## config.mk

```make
export PLATFORM = asap7
export DESIGN_NAME = os_checker_multilane
export DESIGN_NICKNAME = d
export VERILOG_FILES = /design/src/rtl/os_checker_multilane.sv
export SDC_FILE = /design/constraint.sdc
export NUM_CORES = 1
export LEC_CHECK = 0
export BUFFER_PORTS_ARGS = -buffer_cell BUFx2_ASAP7_75t_R
export CORE_AREA = 1 1 19 19.2
export CORNER = BC
export DETAILED_ROUTE_END_ITERATION = 7
export DIE_AREA = 0 0 20 20.2
export PLACE_DENSITY = 0.69
export SYNTH_ARGS = -nofsm -noshare
export SYNTH_HDL_FRONTEND = slang
export SYNTH_HIERARCHICAL = 1
export SYNTH_MINIMUM_KEEP_SIZE = 0
export SYNTH_SLANG_ARGS = --single-unit
```

## constraint.sdc

```tcl
# times in ps, capacitances in fF
create_clock -name clk -period 340 [get_ports clk]
set_clock_uncertainty 5 [all_clocks]
set_input_delay 34 -clock clk [delete_from_list [all_inputs] [get_ports clk]]
set_output_delay 34 -clock clk [all_outputs]
set_load 1 [all_outputs]
```

## src/rtl/os_checker_multilane.sv

```systemverilog
// Multi-lane TS1/TS2 ordered-set qualifier with per-lane consecutive-match counting for the LTSSM.
// Optional OS_CHECKER_ERRCNT_EN adds per-lane saturating non-match counters on err_cnt.
module os_checker_lane #(
  parameter int DEVICETYPE = 0,
  parameter int TARGET_CNT = 8,
  parameter int CNT_W      = 8
) (
  input  logic         clk,
  input  logic         reset,
  input  logic         en,
  input  logic         in_range,
  input  logic         chg,
  input  logic [3:0]   substate,
  input  logic [7:0]   link_number,
  input  logic [7:0]   lane_number,
  input  logic [127:0] os,
  input  logic         valid,
  output logic         done,
  output logic         acc
`ifdef OS_CHECKER_ERRCNT_EN
  , output logic [7:0] err_cnt
`endif
);
  localparam logic [7:0] PAD = 8'hF7;
  localparam logic [7:0] TS1 = 8'h2A;
  localparam logic [7:0] TS2 = 8'h25;

  typedef enum logic [1:0] {IDLE, HUNT, COUNT, DONE} state_e;

  state_e           state_q, state_d;
  logic [CNT_W-1:0] cnt_q, cnt_d;
  logic [7:0]       ref_rate_q, ref_rate_d;
  logic             ref_b42_q, ref_b42_d;
  logic [7:0]       f_link, f_lane, f_rate, f_id;
  logic             f_b42, f_b43;
  logic             link_pad, lane_pad, link_ok, lane_ok, is_ts1, is_ts2;
  logic             match, same_ref;
  logic             unused_os;

  assign f_link    = os[15:8];
  assign f_lane    = os[23:16];
  assign f_rate    = os[39:32];
  assign f_b42     = os[42];
  assign f_b43     = os[43];
  assign f_id      = os[87:80];
  assign unused_os = ^{os[127:88], os[79:44], os[41:40], os[31:24], os[7:0]};

  assign link_pad = (f_link == PAD);
  assign lane_pad = (f_lane == PAD);
  assign link_ok  = (f_link == link_number);
  assign lane_ok  = (f_lane == lane_number);
  assign is_ts1   = (f_id == TS1);
  assign is_ts2   = (f_id == TS2);
  assign same_ref = (f_rate == ref_rate_q) && (f_b42 == ref_b42_q);

  always_comb begin
    match = 1'b0;
    case (substate)
      4'd2:       match = link_pad && lane_pad && (is_ts2 || (is_ts1 && (!f_b43 || f_b42)));
      4'd3:       match = link_pad && lane_pad && is_ts2;
      4'd4:       match = lane_pad && is_ts1 && ((DEVICETYPE == 0) ? link_ok : !link_pad);
      4'd5:       match = link_ok && !lane_pad && is_ts1;
      4'd6, 4'd7: match = link_ok && lane_ok && ((DEVICETYPE == 0) ? is_ts1 : is_ts2);
      4'd8:       match = link_ok && lane_ok && is_ts2;
      default:    match = 1'b0;
    endcase
  end

  always_comb begin
    state_d    = state_q;
    cnt_d      = cnt_q;
    ref_rate_d = ref_rate_q;
    ref_b42_d  = ref_b42_q;
    acc        = 1'b0;
    if (!en || !in_range) begin
      state_d    = IDLE;
      cnt_d      = '0;
      ref_rate_d = '0;
      ref_b42_d  = 1'b0;
    end else if (chg || state_q == IDLE) begin
      // substate change discards any ordered set presented this cycle
      state_d    = HUNT;
      cnt_d      = '0;
      ref_rate_d = '0;
      ref_b42_d  = 1'b0;
    end else begin
      case (state_q)
        HUNT: if (valid && match) begin
          acc        = 1'b1;
          state_d    = COUNT;
          cnt_d      = CNT_W'(1);
          ref_rate_d = f_rate;
          ref_b42_d  = f_b42;
        end
        COUNT: if (valid) begin
          if (match) begin
            acc        = 1'b1;
            ref_rate_d = f_rate;
            ref_b42_d  = f_b42;
            // cfgComplete inconsistency restarts the run with this set as the new reference
            if (substate == 4'd8 && !same_ref) begin
              cnt_d = CNT_W'(1);
            end else begin
              cnt_d = cnt_q + CNT_W'(1);
              if (cnt_q + CNT_W'(1) == CNT_W'(TARGET_CNT)) state_d = DONE;
            end
          end else begin
            state_d = HUNT;
            cnt_d   = '0;
          end
        end
        default: ;
      endcase
    end
  end

  always_ff @(posedge clk) begin
    if (!reset) begin
      state_q    <= IDLE;
      cnt_q      <= '0;
      ref_rate_q <= '0;
      ref_b42_q  <= 1'b0;
    end else begin
      state_q    <= state_d;
      cnt_q      <= cnt_d;
      ref_rate_q <= ref_rate_d;
      ref_b42_q  <= ref_b42_d;
    end
  end

  assign done = (state_q == DONE);

`ifdef OS_CHECKER_ERRCNT_EN
  logic [7:0] err_q, err_d;

  always_comb begin
    err_d = err_q;
    if (chg) begin
      err_d = '0;
    end else if (en && valid && !match && (state_q == HUNT || state_q == COUNT) && err_q != 8'hFF) begin
      err_d = err_q + 8'd1;
    end
  end

  always_ff @(posedge clk) begin
    if (!reset) err_q <= '0;
    else        err_q <= err_d;
  end

  assign err_cnt = err_q;
`endif
endmodule

module os_checker_multilane #(
  parameter int LANES      = 4,
  parameter int DEVICETYPE = 0,
  parameter int TARGET_CNT = 8,
  parameter int CNT_W      = 8
) (
  input  logic                 clk,
  input  logic                 reset,
  input  logic [3:0]           substate,
  input  logic [7:0]           link_number,
  input  logic [8*LANES-1:0]   lane_number,
  input  logic [LANES-1:0]     lane_en,
  input  logic [128*LANES-1:0] orderedset,
  input  logic [LANES-1:0]     valid,
  output logic [LANES-1:0]     lane_done,
  output logic                 all_done,
  output logic [7:0]           rateid,
  output logic                 upconfigure_capability
`ifdef OS_CHECKER_ERRCNT_EN
  , output logic [8*LANES-1:0] err_cnt
`endif
);
  logic [3:0]       substate_q;
  logic             all_done_q, all_done_d;
  logic [7:0]       rateid_q, rateid_d;
  logic             upcfg_q, upcfg_d;
  logic             in_range, chg, found;
  logic [LANES-1:0] done_w, acc_w;

  assign in_range = (substate >= 4'd2) && (substate <= 4'd8);
  assign chg      = (substate != substate_q);

  for (genvar i = 0; i < LANES; i++) begin : g_lane
    os_checker_lane #(
      .DEVICETYPE(DEVICETYPE),
      .TARGET_CNT(TARGET_CNT),
      .CNT_W     (CNT_W)
    ) u_lane (
      .clk        (clk),
      .reset      (reset),
      .en         (lane_en[i]),
      .in_range   (in_range),
      .chg        (chg),
      .substate   (substate),
      .link_number(link_number),
      .lane_number(lane_number[8*i +: 8]),
      .os         (orderedset[128*i +: 128]),
      .valid      (valid[i]),
      .done       (done_w[i]),
      .acc        (acc_w[i])
`ifdef OS_CHECKER_ERRCNT_EN
      , .err_cnt  (err_cnt[8*i +: 8])
`endif
    );
  end

  assign all_done_d = (|lane_en) && (&(done_w | ~lane_en));

  // capability fields track only the lowest-index enabled lane
  always_comb begin
    rateid_d = rateid_q;
    upcfg_d  = upcfg_q;
    found    = 1'b0;
    for (int i = 0; i < LANES; i++) begin
      if (!found && lane_en[i]) begin
        found = 1'b1;
        if (acc_w[i]) begin
          rateid_d = orderedset[128*i+32 +: 8];
          upcfg_d  = orderedset[128*i+42];
        end
      end
    end
  end

  always_ff @(posedge clk) begin
    if (!reset) begin
      substate_q <= '0;
      all_done_q <= 1'b0;
      rateid_q   <= '0;
      upcfg_q    <= 1'b0;
    end else begin
      substate_q <= substate;
      all_done_q <= all_done_d;
      rateid_q   <= rateid_d;
      upcfg_q    <= upcfg_d;
    end
  end

  assign lane_done              = done_w;
  assign all_done               = all_done_q;
  assign rateid                 = rateid_q;
  assign upconfigure_capability = upcfg_q;
endmodule

```

==> run summary <==
status -> complete, no violations
DRT iter0 DRCs -> 217
area grow syn2layout -> 17.2%
Worst setup EP type -> register
Die ar. -> 404 um2
fin area -> 141 um2
nets -> 1,746
# clock sinks -> 90
Worst Hold Class -> primary input to register
Post-Place Setup Slack -> 16.1 ps
TritonRoute pass-1 iters -> 4
drt total wl -> 3050 um
Final Non-Filler Cells -> 1,319
Synth cell types -> 43
setup violation total in the final timing report -> 0
fin crit share -> 0.799
total negative slack -> 0 ps
Syn. warnings -> 36
setup bufs post-CTS -> 0
Total Routing Usage GR -> 0.0897
Num CTS Buffers -> 9
Peak VDD IR -> 0.00289 V
Post-synth top flop -> DFFHQNx1
Rows -> 67
async set or reset register ratio after synthesis -> 0
CTS tree -> built
DR DRC count -> 0
startpoint types -> register
M4 WL -> 362 um
critical path arrival -> 315 ps
Relative slew margins -> 0.749
DRT M2 WL -> 1200 um
most frequent cells in the layout -> BUFx2, INVx1, AND3x1
highest clock rate -> 3680 MHz
Avg WL per Cell -> 2.31 um
Worst Path Max Fanout -> 10
Synth Register Bits -> 90
sequential share of the synthesized area -> 0.218
M3 Wirelength -> 1370 um
clock-pin slew on the worst setup and hold paths -> 22 ps
Clock Latency Late Sink -> 50 ps
diodes inserted -> 0
Mean Syn Cell Area -> 0.123 um2
vias in the first global route -> 9,459
ratio of cells with drive above 1 in the final layout -> 0.473
placed inst area -> 138 um2
Vias/cell -> 7.82
CTS root buffer -> BUFx4
Core Area -> 324 um2
RSZ-0062 raised after global routing -> no
Hold Fails Final Rpt -> 0
leakage power -> 96.2 nW
max capacitance violation total -> 0
Post-Syn Instances -> 976
Die Ht -> 20.2 um
placed cells -> 1,303
first-pass GRT wire length -> 4670 um
gpl congestion -> 0.581
Post-DP HPWL -> 2510 um
largest net degree at the start of global routing -> 33
H-tree levels -> 3
WP data required -> 383 ps
Post-CTS Hold Buffers -> 0
Ports -> 580
Worst Max-Slew Pin Slew -> 80.4 ps
Mapped Area -> 120 um2
fin crit period -> 272 ps
clock buffer depth -> 2
via count -> 10,300
syn_nets -> 1,542
CP Class -> register to register
post-CTS sizing -> 0
total grt overflow -> 0
max-slew violations -> 0
Buffers on Ports -> 203
die width -> 20 um
antenna-violating nets left -> 0
most common cell after layout, fill and taps aside -> BUFx2
initial core utilization -> 0.370
setup ws final -> 68.3 ps
power density cells -> 6810 mW/mm2
## per-layer routing
layer | share of wire | track usage | vias to the layer above
M1 | - | - | 4043
M2 | 0.39 | 0.210 | 5504
M3 | 0.45 | 0.168 | 660
M4 | 0.12 | 0.0337 | 102
M5 | 0.039 | 0.0267 | 2
M6 | 0 | 0 | 0
M7 | 0 | 0 | -
## power by group
group	internal [W]	switching, W	leakage (nW)	total, W
Clock	0.000186	0.000152	2.23	0.000338
Sequential	0.000397	0.00000167	14.8	0.000399
Combinational	0.000124	0.0000981	79.2	0.000222
## path summary, 6_finish.rpt
| path | start | endpoint | slack (ps) | cells after the start |
|---|---|---|---|---|
| setup reg to reg | substate_q[3]$_SDFF_PN0_ | rateid[0]$_SDFF_PN0_ | 68 | 8 |
| hold reg to reg | g_lane[3].u_lane/ref_b42_q$_SDFFE_PP0P_ | g_lane[3].u_lane/ref_b42_q$_SDFFE_PP0P_ | 46 | 2 |
| setup / recovery | substate_q[3]$_SDFF_PN0_ | rateid[0]$_SDFF_PN0_ | 68 | 8 |
| hold / removal | lane_en[2] | g_lane[2].u_lane/state_q[0]$_SDFFE_PP0P_ | 4 | 3 |
## registers in the layout, summed over array words and instances (netlist names)
signal                    cells
rateid                        8
upconfigure_capability        1
substate_q                    4
g_lane.u_lane/cnt_q          32
all_done                      1
g_lane.u_lane/ref_rate_q     32
g_lane.u_lane/state_q         8
g_lane.u_lane/ref_b42_q       4
## final cells by class
cell class | instances | area, um2
flip-flops and latches | 90 | 26.2
clock buffers | 13 | 2.26
multi-input cells | 747 | 86.7
fillers | 1625 | 183
repair buffers | 225 | 16.8
inverters | 107 | 4.68
well taps | 134 | 3.91
clock inverters | 3 | 0.248
## per-stage QoR
step / hold slack, ps / util / total power (W)
6_report: 3.50 / 0.434 / 0.000959
5_1_grt: 0.947 / 0.434 / 0.000980
4_1_cts: 1.47 / 0.434 / 0.000962
3_5_place_dp: 45.5 / 0.426 / 0.000637
3_3_place_gp: 46.0 / 0.426 / 0.000636
2_1_floorplan: 32.0 / - / 0.000541
## worst max-delay path: stages (launching register included)
cell and delay [ps]:
DFFHQNx1 40, XNOR2x2 26, OR4x1 38, BUFx3 20, AOI21x1 10, AND5x1 32
AND2x2 24, NAND2x1 32, OA221x2 40
## Yosys cell counts, types with 2 or more instances
cell      count  share of area
OA22x2        9          0.011
AND2x4        4         0.0049
OAI21x1       8         0.0078
OA221x2       9          0.017
BUFx3         8         0.0058
AO32x1       46          0.045
AO221x1       3         0.0036
NOR3x1        5         0.0067
OR2x2        18          0.013
DFFHQNx1     90           0.22
OA211x2      36          0.035
AOI21x1      50          0.049
NOR2x1       22          0.016
AO21x2        7         0.0059
XNOR2x2      72          0.096
OA31x2        3         0.0055
OR5x1         3         0.0029
NAND3x1       6         0.0080
AO31x2        4         0.0078
AO22x1        3         0.0033
AND5x2        4         0.0097
NAND2x1      26          0.019
XOR2x2       39          0.052
OR3x1        13         0.0095
BUFx2        23          0.014
OA21x2       53          0.045
AO211x2       3         0.0058
XNOR2x1       4         0.0058
OR4x1        14          0.012
AO32x2        2         0.0022
OA33x2        6         0.0073
AND4x1       59          0.050
INVx1       107          0.039
AO21x1       41          0.030
AND2x2       46          0.033
AND3x1      103          0.075
AND5x1       21          0.020
## logic make-up (layout without fill, tap and decap cells)
| kind of cell | after synthesis | after routing | share of synthesized area |
|---|---|---|---|
| AO/OA/AOI/OAI | 286 | 286 | 0.285 |
| XOR/XNOR | 115 | 115 | 0.154 |
| buffers and inverters | 139 | 348 | 0.0599 |
| AND/OR/NAND/NOR | 346 | 346 | 0.283 |
| flip-flops | 90 | 90 | 0.218 |
Power figures use the tool's default switching activity.
